--- src/rtl/clk_div_pkg.sv ---
// Shared types and constants for the acquisition clock divider/scheduler.
package clk_div_pkg;

    typedef enum logic [1:0] {
        IDLE      = 2'd0,
        RUN       = 2'd1,
        STOP_PEND = 2'd2
    } state_t;

    // Half-period after reset: 5 MHz ref / (2 * 2500) = 1 kHz.
    localparam int DIV_DEFAULT = 2500;

endpackage

--- src/rtl/ref_edge_det.sv ---
// Synchronises the asynchronous reference into clk_sys and emits a one-cycle
// pulse per rising edge. Rise-to-pulse is two clk_sys edges.
module ref_edge_det (
    input  logic clk_sys,
    input  logic rst_n,
    input  logic clk_ref,
    output logic ref_en
);

    logic r0_q, r0_d;
    logic r1_q, r1_d;
    logic r2_q, r2_d;

    always_comb begin
        r0_d = clk_ref;
        r1_d = r0_q;
        r2_d = r1_q;
    end

    always_ff @(posedge clk_sys) begin
        if (!rst_n) begin
            r0_q <= 1'b0;
            r1_q <= 1'b0;
            r2_q <= 1'b0;
        end else begin
            r0_q <= r0_d;
            r1_q <= r1_d;
            r2_q <= r2_d;
        end
    end

    assign ref_en = r1_q & ~r2_q;

endmodule

--- src/rtl/clk_div_sched.sv ---
// Glitch-free programmable divider of clk_ref with start/stop/ratio changes at period ends.
// Optional burst mode (fixed number of periods per run) under `CLK_DIV_BURST_EN.
module clk_div_sched #(
    parameter int CNT_W       = 12,
`ifdef CLK_DIV_BURST_EN
    parameter int BURST_W     = 16,
`endif
    parameter int DIV_DEFAULT = clk_div_pkg::DIV_DEFAULT
) (
    input  logic             clk_sys,
    input  logic             rst_n,
    input  logic             clk_ref,
    input  logic [CNT_W-1:0] cfg_div,
    input  logic             cfg_valid,
    output logic             cfg_ready,
    input  logic             start,
    input  logic             stop,
`ifdef CLK_DIV_BURST_EN
    input  logic [BURST_W-1:0] burst_len,
`endif
    output logic             clk_out,
    output logic             tick,
    output logic             busy,
    output logic             done
);

    import clk_div_pkg::*;

    state_t           state_q, state_d;
    logic [CNT_W-1:0] count_q, count_d;
    logic [CNT_W-1:0] div_act_q, div_act_d;
    logic [CNT_W-1:0] pend_div_q, pend_div_d;
    logic             pend_q, pend_d;
    logic             clk_out_q, clk_out_d;
    logic             tick_q, tick_d;
    logic             busy_q, busy_d;
    logic             done_q, done_d;

    logic             ref_en;
    logic             running, hit, rise, fall, cfg_acc, burst_end;
    logic [CNT_W-1:0] cfg_div_sat;

    ref_edge_det u_ref_edge_det (
        .clk_sys (clk_sys),
        .rst_n   (rst_n),
        .clk_ref (clk_ref),
        .ref_en  (ref_en)
    );

    assign running     = (state_q != IDLE);
    assign hit         = running && ref_en && (count_q == div_act_q);
    assign rise        = hit && !clk_out_q;
    assign fall        = hit && clk_out_q;
    assign cfg_acc     = cfg_valid && !pend_q;
    assign cfg_div_sat = (cfg_div == '0) ? CNT_W'(1) : cfg_div;

`ifdef CLK_DIV_BURST_EN
    logic [BURST_W-1:0] burst_len_q, burst_len_d;
    logic [BURST_W-1:0] burst_cnt_q, burst_cnt_d;

    assign burst_end = fall && (burst_len_q != '0)
                       && ((burst_cnt_q + BURST_W'(1)) == burst_len_q);

    always_comb begin
        burst_len_d = burst_len_q;
        burst_cnt_d = burst_cnt_q;
        if (state_q == IDLE && start && !stop) begin
            burst_len_d = burst_len;
            burst_cnt_d = '0;
        end else if (fall) begin
            burst_cnt_d = burst_cnt_q + BURST_W'(1);
        end
    end

    always_ff @(posedge clk_sys) begin
        if (!rst_n) begin
            burst_len_q <= '0;
            burst_cnt_q <= '0;
        end else begin
            burst_len_q <= burst_len_d;
            burst_cnt_q <= burst_cnt_d;
        end
    end
`else
    assign burst_end = 1'b0;
`endif

    always_comb begin
        state_d    = state_q;
        count_d    = count_q;
        clk_out_d  = clk_out_q;
        div_act_d  = div_act_q;
        pend_d     = pend_q;
        pend_div_d = pend_div_q;

        if (running && ref_en) begin
            if (hit) begin
                count_d   = CNT_W'(1);
                clk_out_d = !clk_out_q;
            end else begin
                count_d   = count_q + CNT_W'(1);
            end
        end

        unique case (state_q)
            IDLE: begin
                if (start && !stop) begin
                    state_d   = RUN;
                    count_d   = CNT_W'(1);
                    clk_out_d = 1'b0;
                end
            end
            RUN: begin
                if (burst_end)  state_d = IDLE;
                else if (stop)  state_d = STOP_PEND;
            end
            STOP_PEND: begin
                if (fall) state_d = IDLE;
            end
            default: state_d = IDLE;
        endcase

        // A pending ratio lands on the falling edge, including the one that ends the run.
        if (fall && pend_q) begin
            div_act_d = pend_div_q;
            pend_d    = 1'b0;
        end
        if (cfg_acc) begin
            if (state_q == IDLE) begin
                div_act_d = cfg_div_sat;
            end else begin
                pend_d     = 1'b1;
                pend_div_d = cfg_div_sat;
            end
        end

        tick_d = rise;
        busy_d = (state_d != IDLE);
        done_d = running && (state_d == IDLE);
    end

    always_ff @(posedge clk_sys) begin
        if (!rst_n) begin
            state_q    <= IDLE;
            count_q    <= CNT_W'(1);
            div_act_q  <= CNT_W'(DIV_DEFAULT);
            pend_div_q <= '0;
            pend_q     <= 1'b0;
            clk_out_q  <= 1'b0;
            tick_q     <= 1'b0;
            busy_q     <= 1'b0;
            done_q     <= 1'b0;
        end else begin
            state_q    <= state_d;
            count_q    <= count_d;
            div_act_q  <= div_act_d;
            pend_div_q <= pend_div_d;
            pend_q     <= pend_d;
            clk_out_q  <= clk_out_d;
            tick_q     <= tick_d;
            busy_q     <= busy_d;
            done_q     <= done_d;
        end
    end

    assign cfg_ready = !pend_q;
    assign clk_out   = clk_out_q;
    assign tick      = tick_q;
    assign busy      = busy_q;
    assign done      = done_q;

endmodule

--- config.mk ---
export PLATFORM = asap7
export DESIGN_NAME = clk_div_sched
export DESIGN_NICKNAME = d
export VERILOG_FILES = /design/src/rtl/clk_div_pkg.sv /design/src/rtl/ref_edge_det.sv /design/src/rtl/clk_div_sched.sv
export SDC_FILE = /design/constraint.sdc
export NUM_CORES = 1
export LEC_CHECK = 0
export BUFFER_PORTS_ARGS = -buffer_cell BUFx4_ASAP7_75t_R
export CELL_PAD_IN_SITES_DETAIL_PLACEMENT = 1
export CELL_PAD_IN_SITES_GLOBAL_PLACEMENT = 2
export CORE_AREA = 1 1 9.9 10.1
export CORNER = BC
export CTS_CLUSTER_DIAMETER = 10
export CTS_CLUSTER_SIZE = 25
export DETAILED_ROUTE_END_ITERATION = 10
export DIE_AREA = 0 0 10.9 11.1
export PLACE_DENSITY = 0.81
export SLEW_MARGIN = 10
export SYNTH_ARGS = -nofsm -noshare
export SYNTH_HDL_FRONTEND = slang
export SYNTH_SLANG_ARGS = --single-unit
--- constraint.sdc ---
# times in ps, capacitances in fF
create_clock -name clk_sys -period 350 [get_ports clk_sys]
set_input_delay 70 -clock clk_sys [delete_from_list [all_inputs] [get_ports clk_sys]]
set_output_delay 70 -clock clk_sys [all_outputs]
set_load 0.5 [all_outputs]
--- asap7_excerpts/config.mk ---
# Excerpt of asap7/config.mk
# A value set with ?= is a default, which the design's own settings replace.
export DONT_USE_CELLS          = *x1p*_ASAP7* *xp*_ASAP7*
export DONT_USE_CELLS          += SDF* ICG*
export PLACE_DENSITY ?= 0.60
export MIN_ROUTING_LAYER       ?= M2
export MIN_CLK_ROUTING_LAYER   ?= M4
export MAX_ROUTING_LAYER       ?= M7
--- asap7_excerpts/tech.lef ---
# Excerpt of asap7/lef/asap7_tech_1x_201209.lef
LAYER M2
  TYPE ROUTING ;
  DIRECTION HORIZONTAL ;
  WIDTH 0.018 ;
  PITCH 0.045 0.036 ;
END M2
LAYER M3
  TYPE ROUTING ;
  DIRECTION VERTICAL ;
  PITCH 0.036 ;
  WIDTH 0.018 ;
END M3
LAYER M4
  TYPE ROUTING ;
  DIRECTION HORIZONTAL ;
  PITCH 0.048 ;
  WIDTH 0.024 ;
END M4
LAYER M5
  TYPE ROUTING ;
  DIRECTION VERTICAL ;
  PITCH 0.048 ;
  WIDTH 0.024 ;
END M5
LAYER M6
  TYPE ROUTING ;
  DIRECTION HORIZONTAL ;
  PITCH 0.064 ;
  WIDTH 0.032 ;
END M6
LAYER M7
  TYPE ROUTING ;
  DIRECTION VERTICAL ;
  PITCH 0.064 ;
  WIDTH 0.032 ;
  TYPE ROUTING ;
  DIRECTION VERTICAL ;
END M7
# Excerpt of asap7/lef/asap7sc7p5t_28_R_1x_220121a.lef
SITE asap7sc7p5t
  CLASS CORE ;
  SIZE 0.054 BY 0.270 ;
END asap7sc7p5t
--- asap7_excerpts/setRC.tcl ---
# Excerpt of asap7/setRC.tcl
# kohm/um and fF/um, for estimates until the routed wires are extracted.
set_layer_rc -layer M2 -resistance 4.62311E-02 -capacitance 1.84542E-01
set_layer_rc -layer M3 -resistance 3.63251E-02 -capacitance 1.53955E-01
set_layer_rc -layer M4 -resistance 2.03083E-02 -capacitance 1.89434E-01
set_layer_rc -layer M5 -resistance 1.93005E-02 -capacitance 1.71593E-01
set_layer_rc -layer M6 -resistance 1.18619E-02 -capacitance 1.76146E-01
set_layer_rc -layer M7 -resistance 1.25311E-02 -capacitance 1.47030E-01
set_wire_rc -signal -resistance 3.23151E-02 -capacitance 1.73323E-01
set_wire_rc -clock -resistance 5.13971E-02 -capacitance 1.44549E-01
--- asap7_excerpts/cells.lib ---
/* An excerpt, not the whole library; the values are those that the flow read. It holds, for a
   selection of cell families, the type with the most total area after synthesis of run 1. It also
   covers part of the worst setup path after synthesis of run 1. Some of that path's arcs have their
   delay table, with only the index points near the path's slews and loads. All files have the units
   and conditions of the first. Everything else is left out. */
/* asap7/lib/NLDM/asap7sc7p5t_AO_RVT_FF_nldm_211120.lib.gz */
library (asap7sc7p5t_AO_RVT_FF_nldm_211120) {
  delay_model : table_lookup;
  capacitive_load_unit (1,ff);
  leakage_power_unit : "1pW";
  time_unit : "1ps";
  voltage_unit : "1V";
  nom_temperature : 0;
  nom_voltage : 0.77;
  operating_conditions (PVT_0P77V_0C) {
    process : 1;
    temperature : 0;
    voltage : 0.77;
  }
  cell (AO21x1_ASAP7_75t_R) {
    area : 0.08748;
    leakage_power () {
      value : 82.0151;
    }
    pin (Y) {
      direction : output;
      function : "(A1 * A2) + (B)";
    }
    pin (A1) {
      direction : input;
      capacitance : 0.620008;
      rise_capacitance : 0.620008;
      fall_capacitance : 0.611597;
    }
    pin (A2) {
      direction : input;
      capacitance : 0.634173;
      rise_capacitance : 0.634173;
      fall_capacitance : 0.634001;
    }
    pin (B) {
      direction : input;
      capacitance : 0.634463;
      rise_capacitance : 0.626818;
      fall_capacitance : 0.634463;
    }
  }
}
/* asap7/lib/NLDM/asap7sc7p5t_INVBUF_RVT_FF_nldm_220122.lib.gz */
library (asap7sc7p5t_INVBUF_RVT_FF_nldm_211120) {
  lu_table_template (delay_template_7x7_x1) {
    variable_1 : input_net_transition;
    variable_2 : total_output_net_capacitance;
  }
  cell (BUFx3_ASAP7_75t_R) {
    area : 0.08748;
    pin (Y) {
      direction : output;
      function : "A";
      timing () {
        related_pin : "A";
        timing_sense : positive_unate;
        timing_type : combinational;
        cell_fall (delay_template_7x7_x1) {
          index_1 ("5, 10");
          index_2 ("5.76, 11.52");
          values ( \
            "16.5021, 21.2998", \
            "18.1104, 22.91" \
          );
        }
      }
    }
    pin (A) {
      direction : input;
      capacitance : 0.693513;
      rise_capacitance : 0.693366;
      fall_capacitance : 0.693513;
    }
  }
}
/* asap7/lib/NLDM/asap7sc7p5t_OA_RVT_FF_nldm_211120.lib.gz */
library (asap7sc7p5t_OA_RVT_FF_nldm_211120) {
  cell (OA211x2_ASAP7_75t_R) {
    area : 0.11664;
    leakage_power () {
      value : 109.87;
    }
    pin (Y) {
      direction : output;
      function : "(A1 * B * C) + (A2 * B * C)";
    }
    pin (A1) {
      direction : input;
      capacitance : 0.541166;
      rise_capacitance : 0.536639;
      fall_capacitance : 0.541166;
    }
    pin (A2) {
      direction : input;
      capacitance : 0.570419;
      rise_capacitance : 0.570067;
      fall_capacitance : 0.570419;
    }
    pin (B) {
      direction : input;
      capacitance : 0.437017;
      rise_capacitance : 0.437017;
      fall_capacitance : 0.430291;
    }
    pin (C) {
      direction : input;
      capacitance : 0.447261;
      rise_capacitance : 0.447261;
      fall_capacitance : 0.439142;
    }
  }
}
/* asap7/lib/NLDM/asap7sc7p5t_SIMPLE_RVT_FF_nldm_211120.lib.gz */
library (asap7sc7p5t_SIMPLE_RVT_FF_nldm_250407) {
  lu_table_template (delay_template_7x7) {
    variable_1 : input_net_transition;
    variable_2 : total_output_net_capacitance;
  }
  cell (AND2x2_ASAP7_75t_R) {
    area : 0.08748;
    pin (Y) {
      direction : output;
      function : "(A * B)";
      timing () {
        related_pin : "B";
        timing_sense : positive_unate;
        timing_type : combinational;
        cell_fall (delay_template_7x7) {
          index_1 ("10, 20, 40");
          index_2 ("1.44, 2.88, 5.76");
          values ( \
            "15.5715, 17.8149, 21.6388", \
            "18.7696, 20.9977, 24.8384", \
            "23.5796, 25.9486, 29.8863" \
          );
        }
      }
    }
    pin (A) {
      direction : input;
      capacitance : 0.565527;
      rise_capacitance : 0.565527;
      fall_capacitance : 0.554236;
    }
    pin (B) {
      direction : input;
      capacitance : 0.577011;
      rise_capacitance : 0.576139;
      fall_capacitance : 0.577011;
    }
  }
  cell (AND2x4_ASAP7_75t_R) {
    area : 0.1458;
    pin (Y) {
      direction : output;
      function : "(A * B)";
      timing () {
        related_pin : "B";
        timing_sense : positive_unate;
        timing_type : combinational;
        cell_rise (delay_template_7x7) {
          index_1 ("5, 10");
          index_2 ("2.88, 5.76, 11.52");
          values ( \
            "14.0492, 16.5452, 20.8609", \
            "15.5063, 17.9984, 22.314" \
          );
        }
      }
    }
    pin (A) {
      direction : input;
      capacitance : 1.12829;
      rise_capacitance : 1.12829;
      fall_capacitance : 1.10568;
    }
    pin (B) {
      direction : input;
      capacitance : 1.0873;
      rise_capacitance : 1.08537;
      fall_capacitance : 1.0873;
    }
  }
  cell (NAND2x1_ASAP7_75t_R) {
    area : 0.08748;
    cell_leakage_power : 73.0228;
    leakage_power () {
      value : 73.0228;
    }
    pin (Y) {
      direction : output;
      function : "(!A) + (!B)";
    }
    pin (A) {
      direction : input;
      capacitance : 1.07898;
      rise_capacitance : 1.07898;
      fall_capacitance : 1.04531;
    }
    pin (B) {
      direction : input;
      capacitance : 1.08055;
      rise_capacitance : 1.07894;
      fall_capacitance : 1.08055;
    }
  }
  cell (OR5x1_ASAP7_75t_R) {
    area : 0.11664;
    pin (Y) {
      direction : output;
      function : "(A) + (B) + (C) + (D) + (E)";
      timing () {
        related_pin : "D";
        timing_sense : positive_unate;
        timing_type : combinational;
        cell_fall (delay_template_7x7) {
          index_1 ("10, 20");
          index_2 ("2.88, 5.76");
          values ( \
            "40.2692, 48.7728", \
            "41.9195, 50.4247" \
          );
        }
      }
      timing () {
        related_pin : "E";
        timing_sense : positive_unate;
        timing_type : combinational;
        cell_fall (delay_template_7x7) {
          index_1 ("20, 40");
          index_2 ("1.44, 2.88");
          values ( \
            "36.968, 42.1233", \
            "39.3605, 44.5211" \
          );
        }
      }
    }
    pin (A) {
      direction : input;
      capacitance : 0.56734;
      rise_capacitance : 0.56734;
      fall_capacitance : 0.565436;
    }
    pin (B) {
      direction : input;
      capacitance : 0.522478;
      rise_capacitance : 0.511084;
      fall_capacitance : 0.522478;
    }
    pin (C) {
      direction : input;
      capacitance : 0.520474;
      rise_capacitance : 0.508527;
      fall_capacitance : 0.520474;
    }
    pin (D) {
      direction : input;
      capacitance : 0.52088;
      rise_capacitance : 0.508005;
      fall_capacitance : 0.52088;
    }
    pin (E) {
      direction : input;
      capacitance : 0.561649;
      rise_capacitance : 0.547954;
      fall_capacitance : 0.561649;
    }
  }
  cell (XOR2x2_ASAP7_75t_R) {
    area : 0.16038;
    pin (Y) {
      direction : output;
      function : "(A * !B) + (!A * B)";
      timing () {
        related_pin : "B";
        timing_sense : non_unate;
        timing_type : combinational;
        cell_rise (delay_template_7x7) {
          index_1 ("10, 20, 40, 80");
          index_2 ("1.44, 2.88, 5.76");
          values ( \
            "25.3921, 28.0178, 32.4869", \
            "28.3523, 30.9757, 35.4471", \
            "32.7811, 35.3928, 39.8584", \
            "39.2371, 41.8523, 46.3264" \
          );
        }
      }
    }
    pin (A) {
      direction : input;
      capacitance : 0.995826;
      rise_capacitance : 0.918719;
      fall_capacitance : 0.995826;
    }
    pin (B) {
      direction : input;
      capacitance : 1.08174;
      rise_capacitance : 1.08174;
      fall_capacitance : 1.0752;
    }
  }
}
/* asap7/lib/NLDM/asap7sc7p5t_SEQ_RVT_FF_nldm_220123.lib */
library (asap7sc7p5t_SEQ_RVT_FF_nldm_220123) {
  lu_table_template (delay_template_7x7) {
    variable_1 : input_net_transition;
    variable_2 : total_output_net_capacitance;
  }
  cell (DFFHQNx1_ASAP7_75t_R) {
    area : 0.2916;
    leakage_power () {
      value : 150.698;
    }
    pin (QN) {
      direction : output;
      function : "IQN";
      timing () {
        related_pin : "CLK";
        timing_sense : non_unate;
        timing_type : rising_edge;
        cell_fall (delay_template_7x7) {
          index_1 ("5, 10, 20");
          index_2 ("1.44, 2.88, 5.76, 11.52");
          values ( \
            "35.789, 41.5655, 50.4255, 65.2031", \
            "37.3171, 43.095, 51.954, 66.7169", \
            "40.0331, 45.8049, 54.6668, 69.46" \
          );
        }
      }
    }
    pin (CLK) {
      direction : input;
      capacitance : 0.52201;
      rise_capacitance : 0.517449;
      fall_capacitance : 0.52201;
    }
    pin (D) {
      direction : input;
      capacitance : 0.62135;
      rise_capacitance : 0.62135;
      fall_capacitance : 0.619256;
    }
    ff (IQN,IQNN) {
      clocked_on : "CLK";
      next_state : "!D";
    }
  }
}
### Cells and area after synthesis of run 1, for the excerpt's cell types

Cells by type:

| library cell | count | total area (µm²) |
|---|---|---|
| DFFHQNx1 | 46 | 13.414 |
| NAND2x1 | 26 | 2.274 |
| OA211x2 | 19 | 2.216 |
| AO21x1 | 24 | 2.100 |
| XOR2x2 | 12 | 1.925 |
| OR5x1 | 6 | 0.700 |
| AND2x2 | 7 | 0.612 |
| BUFx3 | 2 | 0.175 |
| AND2x4 | 1 | 0.146 |
| types not in the excerpt (17) | 102 | 8.894 |
| all cells | 245 | 32.455 |

### Cell delays on the worst setup path before layout of run 1

OpenSTA, ideal clock, no wires.

| start of the path | value |
|---|---|
| kind | reg-to-reg |
| clock arrival at the launching flip-flop | 0.0 ps |

Arc by arc:

| library cell | timing arc | edge in and out | input transition (ps) | load (fF) | cell delay (ps) | output arrival (ps) |
|---|---|---|---|---|---|---|
| DFFHQNx1 | CLK to QN | rise to fall | 0.0 | 4.51 | 45.0 | 45.0 |
| AND2x2 | B to Y | fall to fall | 32.4 | 1.26 | 21.4 | 66.5 |
| BUFx3 | A to Y | fall to fall | 7.5 | 6.05 | 17.6 | 84.1 |
| OR5x1 | D to Y | fall to fall | 13.2 | 4.09 | 44.4 | 128.4 |
| OR5x1 | E to Y | fall to fall | 28.5 | 2.76 | 42.7 | 171.1 |
| XOR2x2 | B to Y | fall to rise | 22.2 | 1.09 | 28.2 | 199.3 |
| AND2x4 | B to Y | rise to rise | 8.2 | 0.62 | 13.0 | 212.4 |

| end of the path | value |
|---|---|
| data arrival time | 212.4 ps |
| data required time | 335.1 ps |
| path slack | 122.7 ps |

==> reports/qor.yml, run 1 <==
pwr:
  internal-power_mw: 0.2823
  sequentialPowerShare_pct: 56.8
  p_comb_share_pct: 16.0
  powerDensity_mw_per_mm2: 10580
  p_clk_share_pct: 27.2
  p_leak_nw: 22.14
  vdd_drop_max_mv: 2.757
  p_sw_share_pct: 26.12
  netSwitchingPower_mw: 0.09984
  total_power_mw: 0.3822
sta:
  rsz0062_at_grt: "no"
  max_freq_ghz: 4.149
  fin_crit_sh_pct: 68.86
  worst_pin_slew_ps: 72.56
  drv_slew: 0
  setup_violations: 0
  hold_ws_ps: 35.09
  skew_ps: 3.985
  layout_min_cycle_time_ps: 241.0
  relSlewSlack_pct: 77.32
  fin_setup_tns_ps: 0
  hold_viol: 0
placement:
  port_buffers: 22
  placed_cells: 320
  finalWeightedCongestion: 0.5191
  placed_cell_area_um2: 35.40
  place_hpwl_um: 427.3
floorplan:
  core_area_um2: 78.91
  dieArea_um2: 121.0
  start_util_pct: 41.13
  die_y_um: 11.10
  num_rows: 33
  ios: 23
  chipWidth_um: 10.90
setup_path:
  reg2reg_to: "div_act_q[0]$_SDFF_PN0_"
  cp_max_fo: 14
  required_ps: 390
  slowest_delay_ps: 54
  cp-end-kind: "register"
  critPathBufInv: 1
  worst-path-stages: 6
  r2r_cells: 6
  cp-start-kind: "register"
  r2r_slack_ps: 109
  slowest_stage: "DFFHQNx1"
  r2r-start: "state_q[1]$_SDFF_PN0_"
  crit_arrival_ps: 281
  critPathKind: "register to register"
  crit_family: "simple AND/OR/NAND/NOR gates"
  crit_chain: "AND2x2, OR5x1, OR4x1, BUFx3, AND4x1, OR3x1"
run:
  max_cap_viol_count: 0
layout:
  seqCellArea_um2: 13.41
  design_area_um2: 36.11
  num-fill-cells: 494
  post_layout_nonfiller_instances: 328
  multiInputGateArea_um2: 16.64
  drive_above_1_share_pct: 29.39
  syn_to_final_growth_pct: 11.28
  nets: 279
  diodes: 0
logic_synthesis:
  synth.area.top_cells: "DFFHQNx1, NAND2x1, OA211x2"
  synth_xor_xnor_area_share_pct: 7.951
  mappedNetlistArea_um2: 32.46
  synthTopCellsByCount: "DFFHQNx1, NAND2x1, INVx1"
  synth_comb_area_leader: "simple AND/OR/NAND/NOR gates"
  synth_simple_gate_area_share_pct: 26.59
  ys_seq_area_share_pct: 41.33
  async_reset_ff_share_pct: 0
  synth_fa_ha_area_share_pct: 0
  yosysMostFrequentCell: "DFFHQNx1"
  ys_warn_count: 1
  synth-compound-area-share_pct: 16.71
  netlist-cell-type-count: 26
  ys_seq_elements: 46
  synth_top_area_share_pct: 41.33
  ys.flop_type: "DFFHQNx1"
  syn_area_per_cell_um2: 0.1325
  synthCells: 245
  synth_nets: 263
  yosysTopAreaCell: "DFFHQNx1"
cts:
  clkTransAtPathRegs_ps: 31
  cts_max_path_buffers: 2
  numCtsBuffers: 5
  h-tree-depth: 2
  clkLatencyLatePin_ps: 41
  clkSinkCount: 46
  cts-resized-gates: 0
  cts_root_buf: "BUFx2"
  cts_setup_buffers: 0
  tritoncts: "built"
  cts_hold_buf: 0
grt:
  grt_max_degree: 34
  use_m3_pct: 11.46
  grt_util_m4_pct: 2.135
  use_m2_pct: 13.70
  grt_usage_pct: 5.964
  grt_overflow: 0
  busiest_layer: "M2"
  first_global_vias: 2031
  grt_pass1_wl_um: 937
run_status:
  outcome: "complete, no violations"
worst_hold_path:
  holdPathStages: 1
  min-delay-start: "u_ref_edge_det.r0_q$_SDFF_PN0_"
  min_to: "u_ref_edge_det.r1_q$_SDFF_PN0_"
  hp-class: "register to register"
route:
  wl_m4_um: 26
  ant_nets: 0
  drtIter0Drc: 63
  wl_per_cell_um: 1.732
  wirelength_um: 568
  wirelength_m2_um: 257
  m3_length_um: 268
  via_per_inst: 6.287
  vias: 2062
  first_pass_iters: 3
  remaining_drc_errors: 0
stage by stage:
stage | util (%) | setup WS, ps
after floorplan | - | 122.7
after global placement | 44.86 | 112.6
after detailed placement | 44.86 | 107.5
after CTS | 45.77 | 109.0
after global routing | 45.77 | 103.1
final | 45.77 | 109.0
final cells by class:
type	count	share of cell area (%)
multi-input combinational	160	46.06
sequential	46	37.14
timing repair buffer	23	6.459
tap	66	5.329
inverter	25	3.028
clock buffer	8	1.978
registers in the layout, indices dropped and copies added, names as in the netlist:
signal and flops:
u_ref_edge_det.r2_q 1, state_q 2, u_ref_edge_det.r1_q 1, count_q 12, div_act_q 12, busy 1
tick 1, done 1, pend_q 1, pend_div_q 12, clk_out 1, u_ref_edge_det.r0_q 1
power by group through the flow:
stage	logic (mW)	registers (mW)	clock network (mW)
floorplan	0.0506	0.224	0
global placement	0.0613	0.225	0
detailed placement	0.0614	0.225	0
CTS	0.0616	0.217	0.105
global route	0.0640	0.218	0.111
finish	0.0611	0.217	0.104
cells in the final DEF, fill, tap and decap left out, drive strengths merged:
cell type | netlist | final
AO32 | 1 | 1
NAND3 | 1 | 1
XNOR2 | 3 | 3
AOI211 | 1 | 1
OR2 | 3 | 3
AO21 | 24 | 24
XOR2 | 13 | 13
INV | 25 | 25
OR4 | 11 | 11
NAND2 | 26 | 26
OR3 | 10 | 10
DFFHQN | 46 | 46
OAI21 | 7 | 7
BUF | 14 | 31
AND2 | 8 | 8
OA211 | 19 | 19
NOR2 | 6 | 6
AND3 | 14 | 14
AND4 | 7 | 7
OR5 | 6 | 6
cells by family (layout without fill, tap and decap cells):
logic type | count (synthesis) | in the layout
AND/OR/NAND/NOR | 92 | 92
AO/OA/AOI/OAI | 52 | 52
flip-flops | 46 | 46
buffers and inverters | 39 | 56
XOR/XNOR | 16 | 16
worst max path at each step:
stage                          startpoint                 endpoint  slack (ps)
global placement    state_q[1]$_SDFF_PN0_  div_act_q[0]$_SDFF_PN0_         113
CTS                 state_q[1]$_SDFF_PN0_  div_act_q[0]$_SDFF_PN0_         109
global route        state_q[1]$_SDFF_PN0_  div_act_q[0]$_SDFF_PN0_         103
finish              state_q[1]$_SDFF_PN0_  div_act_q[0]$_SDFF_PN0_         109
floorplan           state_q[1]$_SDFF_PN0_    count_q[9]$_SDFF_PN0_         123
detailed placement  state_q[1]$_SDFF_PN0_  div_act_q[0]$_SDFF_PN0_         108
metal layers:
| layer | part of all wire, % | vias to the layer above |
|---|---|---|
| M2 | 45 | 1109 |
| M3 | 47 | 56 |
| M6 | 0 | 0 |
| M7 | 0 | - |
| M5 | 2.8 | 0 |
| M4 | 4.6 | 19 |
| M1 | - | 878 |
No activity file was read; power rests on OpenSTA's default activity.
==> run 2: changes to the inputs <==
--- a/config.mk
+++ b/config.mk
@@ -8,13 +8,13 @@
 export BUFFER_PORTS_ARGS = -buffer_cell BUFx4_ASAP7_75t_R
 export CELL_PAD_IN_SITES_DETAIL_PLACEMENT = 1
 export CELL_PAD_IN_SITES_GLOBAL_PLACEMENT = 2
-export CORE_AREA = 1 1 9.9 10.1
+export CORE_AREA = 1 1 10.3 10.5
 export CORNER = BC
 export CTS_CLUSTER_DIAMETER = 10
 export CTS_CLUSTER_SIZE = 25
 export DETAILED_ROUTE_END_ITERATION = 10
-export DIE_AREA = 0 0 10.9 11.1
-export PLACE_DENSITY = 0.81
+export DIE_AREA = 0 0 11.3 11.5
+export PLACE_DENSITY = 0.75
 export SLEW_MARGIN = 10
 export SYNTH_ARGS = -nofsm -noshare
 export SYNTH_HDL_FRONTEND = slang
==> constraint.sdc (replaced) <==
# times in ps, capacitances in fF
create_clock -name clk_sys -period 240 [get_ports clk_sys]
set_input_delay 48 -clock clk_sys [delete_from_list [all_inputs] [get_ports clk_sys]]
set_output_delay 48 -clock clk_sys [all_outputs]
set_load 0.5 [all_outputs]
==> run 2 against run 1 <==
Net effect:
- die area up 7.4%
- worst setup slack worse by 88 ps
- sequential power up 46%
==> reports/qor.yml, run 2 (synthesized netlist as in run 1, its figures left out) <==
run_status:
  outcome: "complete, no violations"
worst_hold_path:
  min-delay-start: "clk_ref"
  hp-class: "primary input to register"
setup_path:
  crit_chain: "OR4x1, OR5x1, OR5x1, XOR2x2, AND2x4"
  crit_family: "simple AND/OR/NAND/NOR gates"
  cp_max_fo: 6  # -8
  slowest_stage: "DFFHQNx1"
  cp-start-kind: "register"
  slowest_delay_ps: 58  # +4 ps
  critPathKind: "register to register"
  critPathBufInv: 0  # -1
  cp-end-kind: "register"
  crit_arrival_ps: 253  # -28 ps
  required_ps: 274  # -116 ps
  crit_top_cell: "OR5x1"
  r2r-start: "count_q[0]$_SDFF_PN1_"
  critPathLaunch: "count_q[0]$_SDFF_PN1_"
layout:
  drive_above_1_share_pct: 31.73  # +2.3 points
  syn_to_final_growth_pct: 15.23
  final_cell_mix: "DFFHQNx1, NAND2x1, INVx1"
  reg_top3: "count_q (12), div_act_q (12), pend_div_q (12)"
  nets: 288  # +3.2%
  diodes: 0  # unchanged
  design_area_um2: 37.40  # +3.6%
  final_common_cell: "DFFHQNx1"
route:
  first_pass_iters: 3  # unchanged
  drtIter0Drc: 36  # -43%
  wl_per_cell_um: 1.726  # -0.35%
  via_per_inst: 6.301  # +0.23%
  wirelength_um: 585  # +3.0%
  remaining_drc_errors: 0  # unchanged
  vias: 2136  # +3.6%
  ant_nets: 0  # unchanged
sta:
  layout_min_cycle_time_ps: 219.0  # -21.98 ps
  drv_slew: 0  # unchanged
  rsz0062_at_grt: "no"
  fin_crit_sh_pct: 91.26  # +22 points
  worst_pin_slew_ps: 78.14  # +5.582 ps
  hold_viol: 0  # unchanged
  setup_violations: 0  # unchanged
  relSlewSlack_pct: 75.58  # -1.7 points
  fin_ws_ps: 20.99  # -88.02 ps
  skew_ps: 3.444  # -0.5408 ps
  max_freq_ghz: 4.566  # +10%
  fin_setup_tns_ps: 0  # unchanged
placement:
  finalWeightedCongestion: 0.5412  # +4.3%
  dp_slack_ps: 21.55  # -85.96 ps
  placed_cell_area_um2: 36.25  # +2.4%
  place_hpwl_um: 432.6  # +1.2%
  port_buffers: 22  # unchanged
pwr:
  powerDensity_mw_per_mm2: 16880  # +59%
  p_leak_nw: 23.80  # +7.5%
  vdd_drop_max_mv: 4.832  # +75%
grt:
  first_global_vias: 2094  # +3.1%
  use_m3_pct: 10.98  # -0.47 points
  grt_overflow: 0  # unchanged
  grt_util_m4_pct: 2.242  # +0.11 points
  grt_max_degree: 34  # unchanged
  use_m2_pct: 14.14  # +0.45 points
  grt_pass1_wl_um: 987  # +5.3%
  busiest_layer: "M2"
  grt_usage_pct: 5.887  # -0.076 points
cts:
  clkTransAtPathRegs_ps: 32  # +2 ps
  clkLatencyLatePin_ps: 41  # about the same
  tritoncts: "built"
  h-tree-depth: 2  # unchanged
  cts_setup_buffers: 0  # unchanged
  cts-resized-gates: 0  # unchanged
  cts_hold_buf: 0  # unchanged
  numCtsBuffers: 5  # unchanged
  cts_max_path_buffers: 2  # unchanged
  cts_root_buf: "BUFx2"
  clkSinkCount: 46  # unchanged
floorplan:
  die_y_um: 11.50  # +3.6%
  start_util_pct: 38.29  # -2.8 points
  ios: 23  # unchanged
  chipWidth_um: 11.30  # +3.7%
  dieArea_um2: 130.0  # +7.4%
  num_rows: 34  # +3.0%
  core_area_um2: 84.77  # +7.4%
run:
  max_cap_viol_count: 0  # unchanged
-- run 2: cell types whose count changed in the layout (fill, tap and decap cells not counted), sizes merged --
| cell | before | now |
|---|---|---|
| BUF | 31 | 40 |
-- run 2: final cells by class --
cell class / count / area (µm²)
timing repair buffer: 32 / 3.120
multi-input combinational: 160 / 16.64
sequential: 46 / 13.41
tap: 68 / 1.983
clock buffer: 8 / 1.152
inverter: 25 / 1.094
fill: 548 / 47.37
-- run 2: path summary, 6_finish.rpt --
path	endpoint	slack, ps	cells after the start
max	count_q[9]$_SDFF_PN0_	21	5
max reg2reg	count_q[9]$_SDFF_PN0_	21	5
min reg2reg	u_ref_edge_det.r1_q$_SDFF_PN0_	32	1
min	u_ref_edge_det.r0_q$_SDFF_PN0_	21	2
-- run 2: metrics by stage --
| step | std cells | power (mW) | util (%) | hold slack [ps] |
|---|---|---|---|---|
| global placement | 331 | 0.4204 | 42.76 | 33.36 |
| floorplan | 245 | 0.4006 | - | 32.84 |
| detailed placement | 331 | 0.4210 | 42.76 | 33.56 |
| global route | 339 | 0.6475 | 44.12 | 17.73 |
| CTS | 339 | 0.6349 | 44.12 | 19.57 |
| finish | 339 | 0.6311 | 44.12 | 20.92 |
-- run 2: routing by layer --
| layer | vias to the layer above | wire (µm) |
|---|---|---|
| M6 | 0 | 0 |
| M5 | 0 | 15 |
| M3 | 59 | 269 |
| M1 | 896 | - |
| M7 | - | 0 |
| M4 | 15 | 30 |
| M2 | 1166 | 270 |
-- run 2: power breakdown --
part / switching [mW] / internal, mW
Combinational: 0.0434 / 0.0494
Sequential: 0.0102 / 0.306
Clock: 0.0997 / 0.122
==> run 3: changes to the inputs <==
--- a/config.mk
+++ b/config.mk
@@ -8,13 +8,14 @@
 export BUFFER_PORTS_ARGS = -buffer_cell BUFx4_ASAP7_75t_R
 export CELL_PAD_IN_SITES_DETAIL_PLACEMENT = 1
 export CELL_PAD_IN_SITES_GLOBAL_PLACEMENT = 2
-export CORE_AREA = 1 1 10.3 10.5
+export CORE_AREA = 2 2 11.3 11.5
 export CORNER = BC
 export CTS_CLUSTER_DIAMETER = 10
 export CTS_CLUSTER_SIZE = 25
 export DETAILED_ROUTE_END_ITERATION = 10
-export DIE_AREA = 0 0 11.3 11.5
+export DIE_AREA = 0 0 13.3 13.5
 export PLACE_DENSITY = 0.75
+export REMOVE_ABC_BUFFERS = 1
 export SLEW_MARGIN = 10
 export SYNTH_ARGS = -nofsm -noshare
 export SYNTH_HDL_FRONTEND = slang
==> run 3 against run 2 <==
Net effect:
- register-to-register slack better by 4 ps
- die area grew 38%
- global-route usage shrank 1.7 points
- clock power down 26%
- cell area fell by 0.74%
- critical path depth is the same
- clock skew rose by 0.43 ps
- via count is 0.61% lower
- flip-flop and latch count unchanged
- count of clock-buffer cells in the layout is the same
- utilization down 0.33 points
- worst hold slack improved by 0.89 ps
- critical path type unchanged
- largest cell class unchanged
- largest power group unchanged
==> reports/qor.yml, run 3 (synthesized netlist as in run 1, its figures left out) <==
worst_hold_path:
  hp-class: "primary input to register"
  min_to: "u_ref_edge_det.r0_q$_SDFF_PN0_"
  min-delay-start: "clk_ref"
  holdPathStages: 2  # unchanged
layout:
  diodes: 0  # unchanged
  final_common_cell: "DFFHQNx1"
  multiInputGateArea_um2: 16.64  # unchanged
  drive_above_1_share_pct: 31.99  # +0.25 points
  num-fill-cells: 539  # -1.6%
  syn_to_final_growth_pct: 14.38
  seqCellArea_um2: 13.41  # unchanged
  final_cell_mix: "DFFHQNx1, NAND2x1, INVx1"
  nets: 289  # +0.35%
  reg_top3: "count_q (12), div_act_q (12), pend_div_q (12)"
grt:
  grt_usage_pct: 4.213  # -1.7 points
  grt_max_degree: 26  # -24%
  grt_pass1_wl_um: 997  # +1.0%
  first_global_vias: 2110  # +0.76%
  grt_overflow: 0  # unchanged
sta:
  worst_pin_slew_ps: 77.28  # -0.8626 ps
  skew_ps: 3.870  # +0.4257 ps
  layout_min_cycle_time_ps: 215.4  # -3.633 ps
  max_freq_ghz: 4.643  # +1.7%
  fin_ws_ps: 24.62  # +3.633 ps
  relSlewSlack_pct: 75.85  # +0.27 points
  setup_violations: 0  # unchanged
  fin_crit_sh_pct: 89.74  # -1.5 points
  drv_slew: 0  # unchanged
  hold_viol: 0  # unchanged
  rsz0062_at_grt: "no"
cts:
  numCtsBuffers: 5  # unchanged
  cts_root_buf: "BUFx2"
  tritoncts: "built"
  h-tree-depth: 2  # unchanged
  cts_hold_buf: 0  # unchanged
  cts-resized-gates: 0  # unchanged
  clkLatencyLatePin_ps: 41  # about the same
  clkSinkCount: 46  # unchanged
  cts_max_path_buffers: 2  # unchanged
  clkTransAtPathRegs_ps: 29  # -3 ps
  cts_setup_buffers: 0  # unchanged
floorplan:
  die_y_um: 13.50  # +17%
  chipWidth_um: 13.30  # +18%
  ios: 23  # unchanged
  dieArea_um2: 179.6  # +38%
  num_rows: 34  # unchanged
  start_util_pct: 38.29  # unchanged
  core_area_um2: 84.77  # unchanged
setup_path:
  r2r-start: "count_q[0]$_SDFF_PN1_"
  crit_family: "simple AND/OR/NAND/NOR gates"
  critPathKind: "register to register"
  slowest_stage: "DFFHQNx1"
  crit_arrival_ps: 250  # -3 ps
  r2r_slack_ps: 25  # +4 ps
  crit_top_cell: "OR5x1"
  crit_chain: "OR4x1, OR5x1, OR5x1, XOR2x2, AND2x4"
  r2r_cells: 5  # unchanged
  reg2reg_to: "count_q[9]$_SDFF_PN0_"
  cp-end-kind: "register"
  cp_max_fo: 6  # unchanged
  cp-start-kind: "register"
  critPathBufInv: 0  # unchanged
  slowest_delay_ps: 58  # about the same
  required_ps: 275  # about the same
pwr:
  total_power_mw: 0.5742  # -9.0%
  powerDensity_mw_per_mm2: 15470  # -8.3%
  internal-power_mw: 0.4278  # -10%
  p_sw_share_pct: 25.50  # +1.2 points
  vdd_drop_max_mv: 3.199  # -34%
  p_leak_nw: 23.45  # -1.5%
  sequentialPowerShare_pct: 55.0  # +4.9 points
  p_comb_share_pct: 16.2  # +1.5 points
  netSwitchingPower_mw: 0.1465  # -4.4%
  p_clk_share_pct: 28.7  # -6.5 points
placement:
  place_hpwl_um: 472.4  # +9.2%
  dp_slack_ps: 21.10  # -0.4555 ps
  port_buffers: 22  # unchanged
  finalWeightedCongestion: 0.5226  # -3.4%
route:
  vias: 2123  # -0.61%
  first_pass_iters: 2  # -1
  drtIter0Drc: 41  # +14%
  ant_nets: 0  # unchanged
  wl_m4_um: 29  # -3.3%
  m3_length_um: 291  # +8.2%
  wl_per_cell_um: 1.768  # +2.4%
  wirelength_m2_um: 261  # -3.3%
  wirelength_um: 601  # +2.7%
  via_per_inst: 6.244  # -0.90%
  remaining_drc_errors: 0  # unchanged
run:
  max_cap_viol_count: 0  # unchanged
run_status:
  outcome: "complete, no violations"
==> run 3: worst max-delay path by stage <==
| stage | startpoint | end | cells after the start |
|---|---|---|---|
| finish | count_q[0]$_SDFF_PN1_ | count_q[9]$_SDFF_PN0_ | 5 |
| global route | count_q[0]$_SDFF_PN1_ | count_q[7]$_SDFF_PN0_ | 6 |
| CTS | count_q[0]$_SDFF_PN1_ | count_q[9]$_SDFF_PN0_ | 5 |
| detailed placement | count_q[0]$_SDFF_PN1_ | count_q[9]$_SDFF_PN0_ | 5 |
| global placement | count_q[0]$_SDFF_PN1_ | count_q[9]$_SDFF_PN0_ | 5 |
| floorplan | state_q[1]$_SDFF_PN0_ | div_act_q[5]$_SDFF_PN0_ | 5 |
==> run 3: layout make-up <==
cell class	instances	area share [%]
Clock buffer	8	2.121
Inverter	25	2.946
Multi-Input combinational cell	160	44.82
Sequential cell	46	36.14
Tap cell	68	5.342
Timing Repair Buffer	33	8.641
==> run 3: per-stage QoR <==
step	hold WS, ps	TNS (ps)	area, µm²	std cells	util (%)
2_1_floorplan	32.84	-61.45	31.14	231	-
3_3_place_gp	32.99	0	36.33	332	42.86
3_5_place_dp	33.18	0	36.33	332	42.86
4_1_cts	20.52	0	37.12	340	43.79
5_1_grt	19.09	0	37.12	340	43.79
6_report	21.82	0	37.12	340	43.79
==> run 3: per-layer routing <==
layer	part of all wire [%]	vias up	track usage, %
M3	48	61	8.526
M2	43	1140	9.061
M6	0	0	0
M1	-	898	-
M4	4.8	24	1.638
M7	0	-	0
M5	3.2	0	1.226
==> run 3: power groups by stage <==
stage	registers, mW	logic (mW)	clock network, mW
3_3_place_gp	0.327	0.0933	0
3_5_place_dp	0.328	0.0938	0
2_1_floorplan	0.327	0.0666	0
4_1_cts	0.316	0.0940	0.167
6_report	0.316	0.0932	0.165
5_1_grt	0.317	0.0980	0.175
